[src/rtl/slos_receive.sv]
// slos_receive: USB4 SLOS1/SLOS2 (PRBS11) receiver that hunts the seed window, tracks and locks.
// Define SLOS_RX_AUTO_POL_EN to take the polarity from the seed window instead of slos1_slos2.
module slos_receive #(
    parameter logic [10:0] SEED       = 11'h400,
    parameter int unsigned DET_ROUNDS = 2,
    parameter int unsigned ERR_MAX    = 3
) (
    input  logic       clk,
    input  logic       reset,
    input  logic       enable,
    input  logic       data_in,
    input  logic       slos1_slos2,
    output logic       slos_locked,
    output logic       slos_received,
    output logic       round_done,
    output logic       bit_err,
    output logic       slos_type,
    output logic [1:0] dbg_state_o
);

    localparam logic [1:0] ST_HUNT   = 2'd0;
    localparam logic [1:0] ST_TRACK  = 2'd1;
    localparam logic [1:0] ST_LOCKED = 2'd2;

    localparam logic [3:0] ERR_LIM = (ERR_MAX > 15) ? 4'd15 : 4'(ERR_MAX);
    localparam logic [3:0] DET_LIM = (DET_ROUNDS > 15) ? 4'd15 : 4'(DET_ROUNDS);

    logic [1:0]  state_q, state_d;
    logic [9:0]  h_q, h_d;
    logic [3:0]  seen_q, seen_d;
    logic [10:0] lfsr_q, lfsr_d;
    logic        rep_q, rep_d;
    logic [10:0] bit_cnt_q, bit_cnt_d;
    logic [3:0]  err_cnt_q, err_cnt_d;
    logic [3:0]  round_cnt_q, round_cnt_d;
    logic        received_q, received_d;
    logic        round_done_q, round_done_d;
    logic        bit_err_q, bit_err_d;

    logic        pol;
    logic        hunt_bit;
    logic        b;
    logic [10:0] window;
    logic        win_ok;
    logic        match_p;
    logic        found;
    logic        hold;
    logic [10:0] lfsr_step;
    logic        exp_bit;
    logic        mismatch;
    logic        last_bit;
    logic [3:0]  err_sat;
    logic [3:0]  rnd_sat;

`ifdef SLOS_RX_AUTO_POL_EN
    // Hunt on raw line data so both polarities of the seed window are visible.
    logic pol_q, pol_d;
    logic match_n;
    assign pol      = pol_q;
    assign hunt_bit = data_in;
    assign match_n  = win_ok && (window == ~SEED);
    assign found    = match_p || match_n;
`else
    assign pol      = slos1_slos2;
    assign hunt_bit = data_in ^ slos1_slos2;
    assign found    = match_p;
`endif

    assign b         = data_in ^ pol;
    assign window    = {h_q, hunt_bit};
    assign win_ok    = (seen_q >= 4'd10);
    assign match_p   = win_ok && (window == SEED);

    // The seed state is emitted twice per round: once as the hold bit, then the LFSR resumes.
    assign hold      = (lfsr_q == SEED) && !rep_q;
    assign lfsr_step = {lfsr_q[9:0], lfsr_q[10] ^ lfsr_q[8]};
    assign exp_bit   = hold ? lfsr_q[0] : lfsr_step[0];
    assign mismatch  = (b != exp_bit);
    assign last_bit  = (bit_cnt_q == 11'h7FF);
    assign err_sat   = (err_cnt_q == 4'hF) ? 4'hF : err_cnt_q + 4'd1;
    assign rnd_sat   = (round_cnt_q == 4'hF) ? 4'hF : round_cnt_q + 4'd1;

    always_comb begin
        state_d      = state_q;
        h_d          = h_q;
        seen_d       = seen_q;
        lfsr_d       = lfsr_q;
        rep_d        = rep_q;
        bit_cnt_d    = bit_cnt_q;
        err_cnt_d    = err_cnt_q;
        round_cnt_d  = round_cnt_q;
        received_d   = received_q;
        round_done_d = 1'b0;
        bit_err_d    = 1'b0;
`ifdef SLOS_RX_AUTO_POL_EN
        pol_d        = pol_q;
`endif
        if (!enable) begin
            state_d     = ST_HUNT;
            h_d         = '0;
            seen_d      = '0;
            lfsr_d      = SEED;
            rep_d       = 1'b0;
            bit_cnt_d   = '0;
            err_cnt_d   = '0;
            round_cnt_d = '0;
            received_d  = 1'b0;
`ifdef SLOS_RX_AUTO_POL_EN
            pol_d       = 1'b0;
`endif
        end else if (state_q == ST_HUNT) begin
            h_d    = window[9:0];
            seen_d = (seen_q == 4'd11) ? seen_q : seen_q + 4'd1;
            if (found) begin
                state_d   = ST_TRACK;
                lfsr_d    = SEED;
                rep_d     = 1'b0;
                bit_cnt_d = '0;
                err_cnt_d = '0;
`ifdef SLOS_RX_AUTO_POL_EN
                pol_d     = !match_p;
`endif
            end
        end else begin
            if (hold) begin
                rep_d = 1'b1;
            end else begin
                lfsr_d = lfsr_step;
                rep_d  = 1'b0;
            end
            bit_cnt_d = bit_cnt_q + 11'd1;
            bit_err_d = mismatch;
            if (state_q == ST_TRACK) begin
                if (mismatch) begin
                    state_d = ST_HUNT;
                end else if (last_bit) begin
                    state_d     = ST_LOCKED;
                    err_cnt_d   = '0;
                    round_cnt_d = '0;
                end
            end else begin
                if (mismatch) begin
                    err_cnt_d = err_sat;
                end
                if (mismatch && (err_sat > ERR_LIM)) begin
                    state_d = ST_HUNT;
                end else if (last_bit) begin
                    round_done_d = 1'b1;
                    round_cnt_d  = rnd_sat;
                    err_cnt_d    = '0;
                    if (rnd_sat >= DET_LIM) begin
                        received_d = 1'b1;
                    end
                end
            end
            // Losing track or lock restarts the hunt from an empty window.
            if (state_d == ST_HUNT) begin
                h_d         = '0;
                seen_d      = '0;
                lfsr_d      = SEED;
                rep_d       = 1'b0;
                bit_cnt_d   = '0;
                err_cnt_d   = '0;
                round_cnt_d = '0;
                received_d  = 1'b0;
            end
        end
    end

    always_ff @(posedge clk or negedge reset) begin
        if (!reset) begin
            state_q      <= ST_HUNT;
            h_q          <= '0;
            seen_q       <= '0;
            lfsr_q       <= SEED;
            rep_q        <= 1'b0;
            bit_cnt_q    <= '0;
            err_cnt_q    <= '0;
            round_cnt_q  <= '0;
            received_q   <= 1'b0;
            round_done_q <= 1'b0;
            bit_err_q    <= 1'b0;
`ifdef SLOS_RX_AUTO_POL_EN
            pol_q        <= 1'b0;
`endif
        end else begin
            state_q      <= state_d;
            h_q          <= h_d;
            seen_q       <= seen_d;
            lfsr_q       <= lfsr_d;
            rep_q        <= rep_d;
            bit_cnt_q    <= bit_cnt_d;
            err_cnt_q    <= err_cnt_d;
            round_cnt_q  <= round_cnt_d;
            received_q   <= received_d;
            round_done_q <= round_done_d;
            bit_err_q    <= bit_err_d;
`ifdef SLOS_RX_AUTO_POL_EN
            pol_q        <= pol_d;
`endif
        end
    end

    assign slos_locked   = (state_q == ST_LOCKED);
    assign slos_received = received_q;
    assign round_done    = round_done_q;
    assign bit_err       = bit_err_q;
    assign dbg_state_o   = state_q;
`ifdef SLOS_RX_AUTO_POL_EN
    assign slos_type     = pol_q;
`else
    assign slos_type     = slos1_slos2;
`endif

endmodule
[config.mk]
export PLATFORM = asap7
export DESIGN_NAME = slos_receive
export DESIGN_NICKNAME = d
export VERILOG_FILES = /design/src/rtl/slos_receive.sv
export SDC_FILE = /design/constraint.sdc
export NUM_CORES = 1
export LEC_CHECK = 0
export ABC_CLOCK_PERIOD_IN_PS = 750
export BUFFER_PORTS_ARGS = -buffer_cell BUFx2_ASAP7_75t_R
export CAP_MARGIN = 15
export CORE_AREA = 1 1 10.2 10.4
export CORNER = TC
export CTS_BUF_LIST = BUFx4_ASAP7_75t_R
export DETAILED_ROUTE_END_ITERATION = 12
export DIE_AREA = 0 0 11.2 11.4
export GPL_ROUTABILITY_DRIVEN = 1
export PLACE_DENSITY = 0.71
export SYNTH_ARGS = -nofsm -noshare
export SYNTH_HDL_FRONTEND = slang
export SYNTH_SLANG_ARGS = --single-unit
[constraint.sdc]
# times in ps, capacitances in fF
create_clock -name clk -period 750 [get_ports clk]
set_input_delay 150 -clock clk [delete_from_list [all_inputs] [get_ports clk]]
set_output_delay 150 -clock clk [all_outputs]
set_load 2 [all_outputs]
Word-level counts from Yosys, hierarchy flattened. Cells that the tools add are included.

Word-level logic and storage cells: 116. Bits in writable memories: 0. Flip-flop bits (word level): 50. Output and inout port bits: 7. Memories: 0. Bits in read-only memories: 0. Bits in latches: 0. Bits of input ports: 5.

$mul: 0. Muxes and demuxes: 63. Magnitude comparators: 3. Equal/unequal tests: 22. Shift operators: 0. Reduce and logical (&&, ||, !) cells: 11. Add/sub/neg operators: 4. Bitwise gates (word level): 2. Div/mod/pow operators: 0.

Operators with widths (count): $mux 11 (9); $mux 4 (22); $eq 11x11->1 const B (3); $mux 10 (3); $mux 1 (20); $mux 2 (9); $add 4x1->4 const B (3); $eq 4x4->1 const B (3); $add 11x1->11 const B (1); $ne 5x4->1 const B (2); $ne 3x1->1 const B (3); $ne 4x3->1 const B (2); $ne 3x2->1 const B (2); $ne 3x3->1 const B (2); $reduce_and 5->1 (1); $ge 4x2->1 const B (1); $ge 4x4->1 const B (1); $gt 4x2->1 const B (1); $logic_not 2->1 (2); $ne 4x2->1 const B (1); $reduce_and 2->1 (2); $reduce_and 4->1 (1); $logic_and 1x1->1 (3); $reduce_and 3->1 (1); other kinds (6) (7).

Depth between registers and ports, before layout. Gate-level depths: netlist of the first run.

Depth in word-level cells: 13. Depth in mapped cells: 8. Gate-level depth less buffers: 7.

Least setup slack after synthesis of the first run. Ideal clock, no wire load.

Path type: input-to-reg. Start: input enable. End: register err_cnt_q[3]. Arrival: 365.8 ps. Slack: 358.9 ps. Stages on the path: 7. Data required time: 724.8 ps. Path through: BUFx2 -> NAND2x1 -> AOI21x1 -> BUFx2 -> OR4x1 -> OA21x2 -> AOI21x1.

Cells in the longest elaborated chain, start to end: 2. Elaborated cells between the ends (all ways): 5. Those cells by class: eq/ne (3); mux (1); reduce/logical (1).

Ends and longest elaborated chain: from (decl) (RTL line 10) `input logic enable,`; $ne 5x4->1 (no line) / $ne 3x3->1 (equally long branches); $reduce_and 3->1 (no line); to (signal assigned) (RTL line 193) `err_cnt_q <= err_cnt_d;`; to (decl) (RTL line 34) `logic [3:0] err_cnt_q, err_cnt_d;`.

Parallel ways exist; a longest one is shown, timed or not. A chain may end at the register's enable or synchronous reset.

Worst setup path in the final report of the first run.
Start: input enable. End: register bit_cnt_q[4].

Cells in the longest elaborated chain, start to end: 1. Elaborated cells between the ends (all ways): 2. Those cells by class: eq/ne (1); mux (1).

Ends and longest elaborated chain: $ne 3x3->1 (no line) / $mux 11 (equally long branches); to (signal assigned) (RTL line 192) `bit_cnt_q <= bit_cnt_d;`; to (decl) (RTL line 33) `logic [10:0] bit_cnt_q, bit_cnt_d;`.

Parallel ways exist; a longest one is shown, timed or not.

==> results of run 1 <==
==> how the worst max path moves through the flow <==
| stage | from | to | slack [ps] | cells past startpoint |
|---|---|---|---|---|
| 2_1_floorplan | enable | err_cnt_q[3]$_DFFE_PN0P_ | 359 | 7 |
| 3_5_place_dp | enable | bit_cnt_q[4]$_DFFE_PN0P_ | 243 | 7 |
| 6_report | enable | bit_cnt_q[4]$_DFFE_PN0P_ | 306 | 7 |
| 5_1_grt | dbg_state_o[1]$_DFFE_PN0P_ | bit_cnt_q[4]$_DFFE_PN0P_ | 294 | 7 |
| 3_3_place_gp | enable | bit_cnt_q[4]$_DFFE_PN0P_ | 248 | 7 |
| 4_1_cts | enable | bit_cnt_q[4]$_DFFE_PN0P_ | 306 | 7 |
==> cells by family (layout without fill, tap and decap cells) <==
logic type      Yosys count  in the layout  synth area share [%]
simple gates             81             81                  21.0
compound gates           63             63                  21.6
flops                    50             50                  51.3
buf+inv                  30             39                  4.69
xor+xnor                  3              3                  1.30
other cells               1             50                 0.118
==> report_power, final <==
group / internal (mW) / switching [mW]
Combinational: 0.00796 / 0.0159
Sequential: 0.0482 / 0.00309
Clock: 0.0158 / 0.0255
==> cell usage in the layout, fill, tap and decap left out <==
cell,instances
AND2x2,6
AND2x4,1
AND3x1,12
AND4x1,7
AND5x1,2
AND5x2,1
AO21x1,9
AO221x1,1
AO31x2,1
AO32x1,2
AOI21x1,3
AOI22x1,7
BUFx2,11
BUFx4,6
DFFASRHQNx1,50
INVx1,20
INVx2,1
INVx6,1
NAND2x1,18
NAND2x2,1
NOR2x1,7
NOR3x1,1
OA211x2,5
OA21x2,7
OA22x2,1
OAI21x1,5
OAI22x1,22
OR2x2,5
OR3x1,14
OR3x2,1
OR4x1,3
OR5x1,2
TIEHIx1,50
XNOR2x2,2
XOR2x2,1
==> cell type report <==
type,instances,area [µm²]
fill,417,41.9
tap,68,1.98
tie,50,2.19
timing repair buffer,11,0.802
multi-input combinational,147,16.2
sequential,50,19.0
inverter,20,0.875
clock buffer,6,0.612
clock inverter,2,0.175
==> metal layers <==
metal  track usage, %  wire [µm]
M7                  0          0
M6                  0          0
M5               1.62         14
M4               1.43         34
M3               11.5        300
M2               13.9        241
==> registers in the layout, indices dropped and copies added (netlist names) <==
| register | flops |
|---|---|
| lfsr_q | 11 |
| bit_cnt_q | 11 |
| err_cnt_q | 4 |
| dbg_state_o | 2 |
| slos_received | 1 |
| seen_q | 4 |
| rep_q | 1 |
| h_q | 10 |
| round_cnt_q | 4 |
| bit_err | 1 |
| round_done | 1 |
==> critical path: stages <==
cell and delay [ps]:
BUFx2 28, NAND2x1 99, AOI21x1 80, OR4x1 59, OR2x2 30, NAND2x1 11, AND3x1 25
==> metrics.csv, run 1 <==
stage;metric;value;unit
power;cellPowerDensity;2780;mW/mm²
global_routing;track_usage;5.80;%
cts;num_cts_buffers;5;
routing;routed-via-count;2369;
final_layout;post-route-util;49.9;%
cts;cts.clk_slew.worst_paths;28;ps
timing;finalCriticalPeriod;444;ps
cts;clk_path_buf_depth;2;
global_routing;grt_pass1_wl;984;µm
yosys;synth.top_cells.by_count;DFFASRHQNx1 (50), OAI22x1 (22), INVx1 (20);
final_layout;number_of_non_filler_instances_in_the_completed_layout;354;
cts;hold_buffers;0;
global_routing;first_global_vias;2210;
place;io_buffers;11;
yosys;postSynthRegisterBits;50;
timing;grt_setup_unrepaired;false;
die;die_x;11.2;µm
place;detailedPlace.worstSlack;243;ps
routing;wl;590;µm
cts;cts-root-buf;BUFx4;
outcome;status;finished clean;
routing;remaining_drc_errors;0;
power;finalPower;116;µW
critical_path;cp_launch_type;primary input;
timing;max_slew_headroom_at_the_worst_pin;31.5;%
global_routing;largest_net_degree_at_the_start_of_global_routing;51;
flow_run;maxCapViolations;0;
place;finalWeightedCongestion;0.536;
place;placed_cells;346;
routing;vias_per_cell;6.69;
min_path;cell_depth_of_the_worst_min_delay_path;1;
timing;drv_slew;0;
cts;clkSinkCount;50;
yosys;yosysTopAreaCell;DFFASRHQNx1;
timing;count_of_final_setup_violators;0;
final_layout;syn2layout_area_growth;13.1;%
final_layout;post_route_cells_drive_above_1_share;17.8;%
final_layout;diodes;0;
yosys;yosys.area.top_type_share;51.3;%
timing;fin_worst_skew;4.71;ps
yosys;yosys-top-cells-area;DFFASRHQNx1 (51%), OAI22x1 (8.7%), NAND2x1 (4.3%), OR3x1 (3.3%), AND3x1 (2.8%);
critical_path;reg2reg_from;dbg_state_o[1]$_DFFE_PN0P_;
min_path;timing.hold.worst.start;h_q[9]$_DFFE_PN0P_;
critical_path;path_max_fanout;18;
cts;cts_tree;done;
routing;first_pass_iters;3;
timing;tns;0;ps
place;half_perimeter_wire_length_after_placement;413;µm
min_path;holdCritPathClass;reg -> reg;
global_routing;grt_overflow;0;
timing;max_freq;2250;MHz
critical_path;required;792;ps
cts;cts_max_level;2;
power;maximum_vdd_drop;1140;µV
yosys;sequential_to_total_area_share_from_yosys_stat;51.3;%
timing;actual_slew_at_the_worst_max_slew_pin;219;ps
yosys;ys_warn_count;1;
place;placed_area;41.0;µm²
die;dieArea;128;µm²
critical_path;crit_path_end_kind;flip-flop;
routing;starting_drc_count_in_detailed_routing;98;
routing;antenna_left;0;
yosys;syn-mean-instance-area;0.162;µm²
cts;post_cts_resized;0;
critical_path;critical_path_class;in -> reg;
timing;report.final.hold_viol_count;0;
yosys;synth_flop_cell;DFFASRHQNx1;
power;power.leakage;25.0;nW
die;die_h;11.4;µm
critical_path;rr_worst_depth;7;
timing;finalHoldWorstSlack;57.3;ps
cts;clkLatencyLatePin;59;ps
final_layout;post-route-cell-area;41.8;µm²
yosys;mappedNetlistArea;37.0;µm²
die;floorplan.core_area;83.8;µm²
die;initial_core_util;44.1;%
routing;routedWlPerCell;1.67;µm
critical_path;timing.rr.end;bit_cnt_q[4]$_DFFE_PN0P_;
die;io_pins;12;
yosys;yosysMostFrequentCell;DFFASRHQNx1;
yosys;async_flop_share;100;%
cts;cts_setup_buffers;0;
min_path;endpoint_with_the_worst_hold_slack;h_q[9]$_DFFE_PN0P_;
yosys;synth.distinct_cells;35;
timing;finalCritPeriodShare;59.2;%
critical_path;setup.reg_to_reg.worst_slack;308;ps
die;floorplan.rows;34;
critical_path;worstPathArrival;486;ps
final_layout;final_layout_net_count;290;
timing;layout_setup_ws;306;ps
yosys;postSynthCellCount;228;
No activity file was read; power rests on OpenSTA's default activity.
==> run 2, diff against run 1 <==
- ABC_AREA: unset -> 1
- ABC_CLOCK_PERIOD_IN_PS: 750 -> 375
- CORE_AREA: 1 1 10.2 10.4 -> 1 1 11 11.2
- DIE_AREA: 0 0 11.2 11.4 -> 0 0 12 12.2
- PLACE_DENSITY: 0.71 -> 0.73
- clock period: 750 -> 375 ps (I/O delays scaled with it)
==> run 2 against run 1 <==
Against the previous run:
- synthesized cell count rose by 38%
- first-iteration DRC count down 57%
- global-route usage rose by 0.31 points
- synthesized area rose by 19%
- highest routed layer unchanged
- worst hold slack lost 33 ps
- critical path depth increased by 5
- sequential share of layout area is 7.1 points lower
- non-clock buffer count is 11 higher
- largest power group unchanged
- final cell count grew 29%
- clock skew decreased by 0.14 ps
==> metrics.csv, run 2 <==
stage;metric;value;unit;change
outcome;status;finished clean;;
timing;actual_slew_at_the_worst_max_slew_pin;101;ps;-118 ps
final_layout;largest_registers;bit_cnt_q (11), lfsr_q (11), h_q (10);;
final_layout;syn2layout_area_growth;13.0;%;about the same
power;power.leakage;32.8;nW;+32%
cts;hold_buffers;0;;unchanged
power;maximum_vdd_drop;2030;µV;+79%
critical_path;crit_path_end_kind;flip-flop;;
die;io_pins;12;;unchanged
yosys;mappedNetlistArea;43.9;µm²;+19%
power;switchingPower;117;µW;+160%
place;half_perimeter_wire_length_after_placement;544;µm;+32%
critical_path;worstPathArrival;397;ps;-89 ps
yosys;yosys.area.top_type_share;43.2;%;-8.1 points
die;initial_core_util;44.2;%;+0.063 points
die;floorplan.core_area;99.3;µm²;+18%
critical_path;cp_launch_type;flip-flop;;
die;die_h;12.2;µm;+7.0%
cts;clkSinkCount;50;;unchanged
cts;cts_max_level;2;;unchanged
timing;fin_worst_skew;4.57;ps;-0.143 ps
routing;antenna_left;0;;unchanged
critical_path;crit_top_cell;OAI21x1;;
place;io_buffers;11;;unchanged
power;power.switching_fraction;41.1;%;+2.9 points
global_routing;grt_overflow;0;;unchanged
routing;remaining_drc_errors;0;;unchanged
final_layout;number_of_non_filler_instances_in_the_completed_layout;455;;+29%
global_routing;largest_net_degree_at_the_start_of_global_routing;31;;-39%
power;portion_of_total_power_attributed_to_the_clock_network;28.1;%;-7.4 points
yosys;synth_flop_cell;DFFASRHQNx1;;
cts;cts_tree;done;;
place;placed_cells;447;;+29%
final_layout;post_route_cells_drive_above_1_share;15.7;%;-2.1 points
yosys;ys_warn_count;1;;unchanged
timing;report.final.hold_viol_count;0;;unchanged
place;placed_area;48.8;µm²;+19%
yosys;postSynthCellCount;314;;+38%
min_path;holdCritPathClass;in -> async;;
final_layout;final_layout_net_count;386;;+33%
timing;max_freq;2790;MHz;
final_layout;post-route-util;50.0;%;about the same
yosys;yosys-top-cells-area;DFFASRHQNx1 (43%), OAI21x1 (8.2%), NAND2x1 (8.0%), NOR2x1 (5.2%), NAND3x1 (5.1%);;
timing;max_slew_headroom_at_the_worst_pin;68.4;%;+37 points
critical_path;reg2reg_from;lfsr_q[2]$_DFFE_PN0P_;;
yosys;sequential_to_total_area_share_from_yosys_stat;43.2;%;-8.1 points
global_routing;first_global_vias;2653;;+20%
critical_path;worst_setup_path_startpoint;lfsr_q[2]$_DFFE_PN0P_;;
timing;drv_slew;0;;unchanged
critical_path;critical_path_cell_with_the_highest_stage_delay;DFFASRHQNx1;;
yosys;postSynthRegisterBits;50;;unchanged
yosys;yosysMostFrequentCell;DFFASRHQNx1;;
yosys;async_flop_share;100;%;unchanged
die;die_x;12;µm;+7.1%
final_layout;diodes;0;;unchanged
routing;routed-via-count;2771;;+17%
timing;tns;0;ps;unchanged
critical_path;path_max_fanout;11;;-7
global_routing;grt_pass1_wl;1.20;mm;+22%
critical_path;setup.reg_to_reg.worst_slack;17;ps;-291 ps
yosys;syn-mean-instance-area;0.140;µm²;-14%
flow_run;maxCapViolations;0;;unchanged
die;floorplan.rows;37;;+8.8%
power;comb_power_share;34.2;%;+14 points
timing;finalCritPeriodShare;95.4;%;
timing;finalCriticalPeriod;358;ps;
cts;num_cts_buffers;5;;unchanged
cts;clkLatencyLatePin;58;ps;about the same
critical_path;required;414;ps;-377 ps
place;detailedPlace.worstSlack;7.91;ps;-235 ps
timing;count_of_final_setup_violators;0;;unchanged
final_layout;most_frequent_cells_in_the_layout;DFFASRHQNx1 (50), TIEHIx1 (50), INVx1 (44);;
routing;vias_per_cell;6.09;;-9.0%
cts;cts-root-buf;BUFx4;;
critical_path;cpPeakStageDelay;75;ps;-24 ps
routing;starting_drc_count_in_detailed_routing;42;;-57%
power;finalPower;285;µW;+140%
routing;wl;704;µm;+19%
routing;detailroute.wirelength.m3;381;µm;+27%
place;finalWeightedCongestion;0.556;;+3.7%
routing;routedWlPerCell;1.55;µm;-7.2%
final_layout;post-route-cell-area;49.6;µm²;+19%
timing;grt_setup_unrepaired;false;;
cts;clk_path_buf_depth;2;;unchanged
yosys;yosysTopAreaCell;DFFASRHQNx1;;
yosys;synth.distinct_cells;29;;-17%
timing;finalHoldWorstSlack;24.6;ps;-32.7 ps
power;cellPowerDensity;5740;mW/mm²;+110%
critical_path;timing.rr.end;lfsr_q[9]$_DFFE_PN0P_;;
critical_path;critical_path.endpoint;lfsr_q[9]$_DFFE_PN0P_;;
cts;cts.clk_slew.worst_paths;27;ps;about the same
die;dieArea;146;µm²;+15%
routing;route.m4.wl;40;µm;+18%
critical_path;crit_path_cell_trace;NAND2x1 -> NOR2x1 -> NAND2x1 -> OAI21x1 -> NAND2x1 -> AOI21x1 -> OAI21x1 -> INVx3 -> AOI21x1 -> OAI21x1 -> BUFx3 -> OAI21x1;;
yosys;synth.top_cells.by_count;DFFASRHQNx1 (50), INVx1 (44), NAND2x1 (40);;
power;power_report.internal_total;168;µW;+130%
critical_path;rr_worst_depth;12;;+5
power;seq_power_share;37.7;%;-6.3 points
routing;wl_m2;273;µm;+13%
routing;first_pass_iters;4;;+1
timing;layout_setup_ws;17.2;ps;-289 ps
global_routing;track_usage;6.11;%;+0.31 points
critical_path;critical_path_class;reg -> reg;;
## run 2: cells by family (layout without fill, tap and decap cells)
| logic type | Yosys count | after routing | share of synthesized area [%] |
|---|---|---|---|
| buffers and inverters | 58 | 76 | 7.31 |
| XOR/XNOR | 7 | 7 | 2.56 |
| AO/OA/AOI/OAI | 72 | 72 | 18.7 |
| flip-flops | 50 | 50 | 43.2 |
| AND/OR/NAND/NOR | 126 | 126 | 28.1 |
| other | 1 | 50 | 0.0997 |
## run 2: layer usage
metal	global-route usage (%)	share of wire (%)	up-vias
M5	1.38	1.3	0
M6	0	0	0
M2	13.4	39	1576
M1	-	-	1098
M4	1.44	5.7	9
M7	0	0	-
M3	13.4	54	88
## run 2: power groups by stage
stage | registers (mW) | logic, mW | clock network, mW
2_1_floorplan | 0.109 | 0.0859 | 0
3_3_place_gp | 0.110 | 0.0966 | 0
3_5_place_dp | 0.111 | 0.0972 | 0
4_1_cts | 0.107 | 0.0976 | 0.0827
5_1_grt | 0.108 | 0.103 | 0.0869
6_report | 0.107 | 0.0974 | 0.0801
## run 2: critical path, delay by kind of cell, from the launching register on
family / cells / cell delay, ps
DFF: 1 / 75
AOI/OAI and AO/OA: 6 / 129
buffers and inverters: 2 / 48
and+or+nand+nor: 4 / 80
## run 2: layout make-up
| class | instances | area [µm²] |
|---|---|---|
| clock buffer | 7 | 0.714 |
| sequential | 50 | 19.0 |
| fill | 519 | 49.7 |
| multi-input combinational | 205 | 21.7 |
| tie | 50 | 2.19 |
| timing repair buffer | 22 | 1.79 |
| inverter | 47 | 2.11 |
| tap | 74 | 2.16 |
## run 2: worst min path at each step
stage | from | to | slack (ps) | cells after the start
detailed placement | seen_q[3]$_DFFE_PN0P_ | seen_q[3]$_DFFE_PN0P_ | 57 | 1
global route | reset | round_cnt_q[0]$_DFFE_PN0P_ | 26 | 1
global placement | seen_q[3]$_DFFE_PN0P_ | seen_q[3]$_DFFE_PN0P_ | 57 | 1
floorplan | reset | lfsr_q[10]$_DFFE_PN1P_ | 48 | 0
finish | reset | round_cnt_q[0]$_DFFE_PN0P_ | 25 | 1
CTS | reset | round_cnt_q[0]$_DFFE_PN0P_ | 28 | 1
## run 2: timing repair
| action | in CTS | in global routing |
|---|---|---|
| gates resized for setup | 0 | 1 |
| setup buffers | 0 | 1 |
| setup endpoints to repair | 0 | 10 |
==> run 3, diff against run 2 <==
- GPL_TIMING_DRIVEN: unset -> 0
- REMOVE_ABC_BUFFERS: unset -> 1
==> run 3 against run 2 <==
Against the previous run:
- cell area rose by 1.4%
- count of clock-buffer cells in the layout shrank 1
- highest routed layer unchanged
- combinational power increased by 4%
- fmax decreased by 1.3%
- worst setup slack lost 4.7 ps
- non-clock buffer count up 4
- wire length decreased by 1.7%
- flip-flop and latch count unchanged
- die area is the same
==> metrics.csv, run 3 (same netlist as run 2, synthesis figures left out) <==
stage;metric;value;unit;change
final_layout;final_layout_net_count;390;;+1.0%
die;die_x;12;µm;unchanged
critical_path;cp_launch_type;flip-flop;;
global_routing;first_global_vias;2633;;-0.75%
critical_path;required;415;ps;about the same
outcome;status;finished clean;;
critical_path;reg2reg_from;lfsr_q[2]$_DFFE_PN0P_;;
global_routing;largest_net_degree_at_the_start_of_global_routing;51;;+65%
cts;clkLatencyLatePin;58;ps;about the same
cts;clk_path_buf_depth;2;;unchanged
critical_path;cpPeakStageDelay;72;ps;-3 ps
die;floorplan.rows;37;;unchanged
final_layout;most_frequent_cells_in_the_layout;DFFASRHQNx1 (50), TIEHIx1 (50), INVx1 (43);;
timing;finalCriticalPeriod;363;ps;+4.72 ps
power;maximum_vdd_drop;2450;µV;+21%
timing;report.final.hold_viol_count;0;;unchanged
routing;first_pass_iters;2;;-2
routing;routedWlPerCell;1.50;µm;-2.8%
die;dieArea;146;µm²;unchanged
critical_path;critical_path_class;reg -> reg;;
cts;cts-root-buf;BUFx4;;
critical_path;setup.reg_to_reg.worst_slack;12;ps;-5 ps
critical_path;crit_path_cell_trace;NAND2x1 -> NOR2x1 -> NAND2x1 -> OAI21x1 -> NAND2x1 -> AOI21x1 -> OAI21x1 -> INVx3 -> AOI21x1 -> BUFx3 -> OAI21x1 -> BUFx6f -> AOI21x1;;
routing;route.m4.wl;37;µm;-7.5%
flow_run;maxCapViolations;0;;unchanged
final_layout;multi_input_area;21.9;µm²;+0.87%
timing;fin_worst_skew;4.51;ps;-0.0610 ps
routing;wl_m2;268;µm;-1.8%
final_layout;largest_registers;bit_cnt_q (11), lfsr_q (11), h_q (10);;
final_layout;sequential_cell_area;19.0;µm²;unchanged
cts;hold_buffers;0;;unchanged
min_path;holdCritPathClass;in -> reg;;
timing;drv_slew;0;;unchanged
final_layout;post-route-cell-area;50.3;µm²;+1.4%
place;placed_cells;437;;-2.2%
routing;vias_per_cell;6.09;;about the same
cts;cts.clk_slew.worst_paths;28;ps;about the same
cts;clkSinkCount;50;;unchanged
routing;detailroute.wirelength.m3;377;µm;-1.0%
timing;max_slew_headroom_at_the_worst_pin;28.8;%;-40 points
final_layout;post_route_cells_drive_above_1_share;17.9;%;+2.1 points
power;power.leakage;34.5;nW;+5.2%
global_routing;grt_overflow;0;;unchanged
final_layout;syn2layout_area_growth;14.7;%;
critical_path;crit_path_end_kind;flip-flop;;
global_routing;track_usage;5.83;%;-0.28 points
timing;max_freq;2760;MHz;-1.3%
min_path;cell_depth_of_the_worst_min_delay_path;2;;
critical_path;path_buf_inv;3;;+1
routing;routed-via-count;2803;;+1.2%
global_routing;grt_pass1_wl;1.17;mm;-2.7%
power;cellPowerDensity;5710;mW/mm²;-0.63%
die;initial_core_util;44.2;%;unchanged
final_layout;diodes;0;;unchanged
critical_path;timing.rr.end;rep_q$_DFFE_PN0P_;;
place;placed_area;47.9;µm²;-1.8%
final_layout;number_of_non_filler_instances_in_the_completed_layout;460;;+1.1%
timing;layout_setup_ws;12.4;ps;-4.72 ps
critical_path;rr_worst_depth;13;;+1
routing;remaining_drc_errors;0;;unchanged
timing;tns;0;ps;unchanged
critical_path;critical_path_cell_with_the_highest_stage_delay;DFFASRHQNx1;;
die;floorplan.core_area;99.3;µm²;unchanged
place;half_perimeter_wire_length_after_placement;498;µm;-8.4%
routing;antenna_left;0;;unchanged
place;io_buffers;11;;unchanged
critical_path;cpLargestDelayFamily;compound AO/OA/AOI/OAI gates;;
min_path;timing.hold.worst.start;enable;;
die;io_pins;12;;unchanged
die;die_h;12.2;µm;unchanged
cts;cts_tree;done;;
routing;starting_drc_count_in_detailed_routing;76;;+81%
place;finalWeightedCongestion;0.506;;-8.9%
timing;count_of_final_setup_violators;0;;unchanged
routing;wl;692;µm;-1.7%
critical_path;path_max_fanout;11;;unchanged
timing;finalCritPeriodShare;96.7;%;+1.3 points
cts;num_cts_buffers;5;;unchanged
min_path;endpoint_with_the_worst_hold_slack;round_done$_DFF_PN0_;;
critical_path;worstPathArrival;402;ps;+5 ps
final_layout;n_fill_cell;521;;+0.39%
timing;actual_slew_at_the_worst_max_slew_pin;228;ps;+127 ps
place;detailedPlace.worstSlack;-103;ps;-111 ps
cts;cts_max_level;2;;unchanged
-- run 3: cell count changes in the layout (fill, tap and decap cells not counted), sizes merged --
cell / previous run / this run
BUF: 29 / 32
INV: 47 / 49
-- run 3: metrics by stage --
| step | hold slack, ps | utilization [%] | power [mW] |
|---|---|---|---|
| floorplan | 48.3 | - | 0.189 |
| CTS | 42.7 | 49.8 | 0.285 |
| global route | 40.9 | 50.7 | 0.299 |
| finish | 43.3 | 50.7 | 0.287 |
| global placement | 57.2 | 48.2 | 0.202 |
| detailed placement | 57.5 | 48.2 | 0.203 |
-- run 3: power by group --
part / switching, mW / leakage [nW] / internal, mW / total, mW
Combinational: 0.0647 / 26.5 / 0.0363 / 0.101
Clock: 0.0487 / 0.819 / 0.0304 / 0.0791
Sequential: 0.00659 / 7.20 / 0.100 / 0.107
-- run 3: layout make-up --
type	instances	area share, %
Clock buffer	6	1.22
Sequential cell	50	37.7
Multi-Input combinational cell	205	43.4
Timing Repair Buffer	26	4.55
Clock inverter	2	0.232
Tap cell	74	4.29
Inverter	47	4.23
Tie cell	50	4.35
-- run 3: per-layer routing --
layer	part of all wire (%)	GRT usage, %	vias to the layer above
M5	1.3	1.04	0
M7	0	0	-
M4	5.3	1.31	10
M3	54	12.8	82
M2	39	13.1	1604
M6	0	0	0
M1	-	-	1107
-- run 3: worst max path at each step --
stage | start | endpoint | slack [ps] | cells past startpoint
finish | lfsr_q[2]$_DFFE_PN0P_ | rep_q$_DFFE_PN0P_ | 12 | 13
CTS | lfsr_q[8]$_DFFE_PN0P_ | slos_received$_DFFE_PN0P_ | 0.5 | 13
global route | lfsr_q[10]$_DFFE_PN1P_ | lfsr_q[6]$_DFFE_PN0P_ | -3 | 14
detailed placement | slos1_slos2 | rep_q$_DFFE_PN0P_ | -103 | 10
global placement | slos1_slos2 | rep_q$_DFFE_PN0P_ | -99 | 10
floorplan | dbg_state_o[1]$_DFFE_PN0P_ | rep_q$_DFFE_PN0P_ | -36 | 6
-- run 3: what timing repair did --
action | in CTS | in global routing
setup endpoints to repair | 44 | 27
pin swaps | 1 | 9
resized for setup | 3 | 2
setup buffers | 6 | 9
-- run 3: worst register-to-register path, stage by stage, from the launching register on --
cell and delay (ps):
DFFASRHQNx1 72, NAND2x1 23, NOR2x1 21, NAND2x1 20, OAI21x1 21, NAND2x1 23
AOI21x1 18, OAI21x1 33, INVx3 16, AOI21x1 19, BUFx3 25, OAI21x1 11
BUFx6f 27, AOI21x1 17
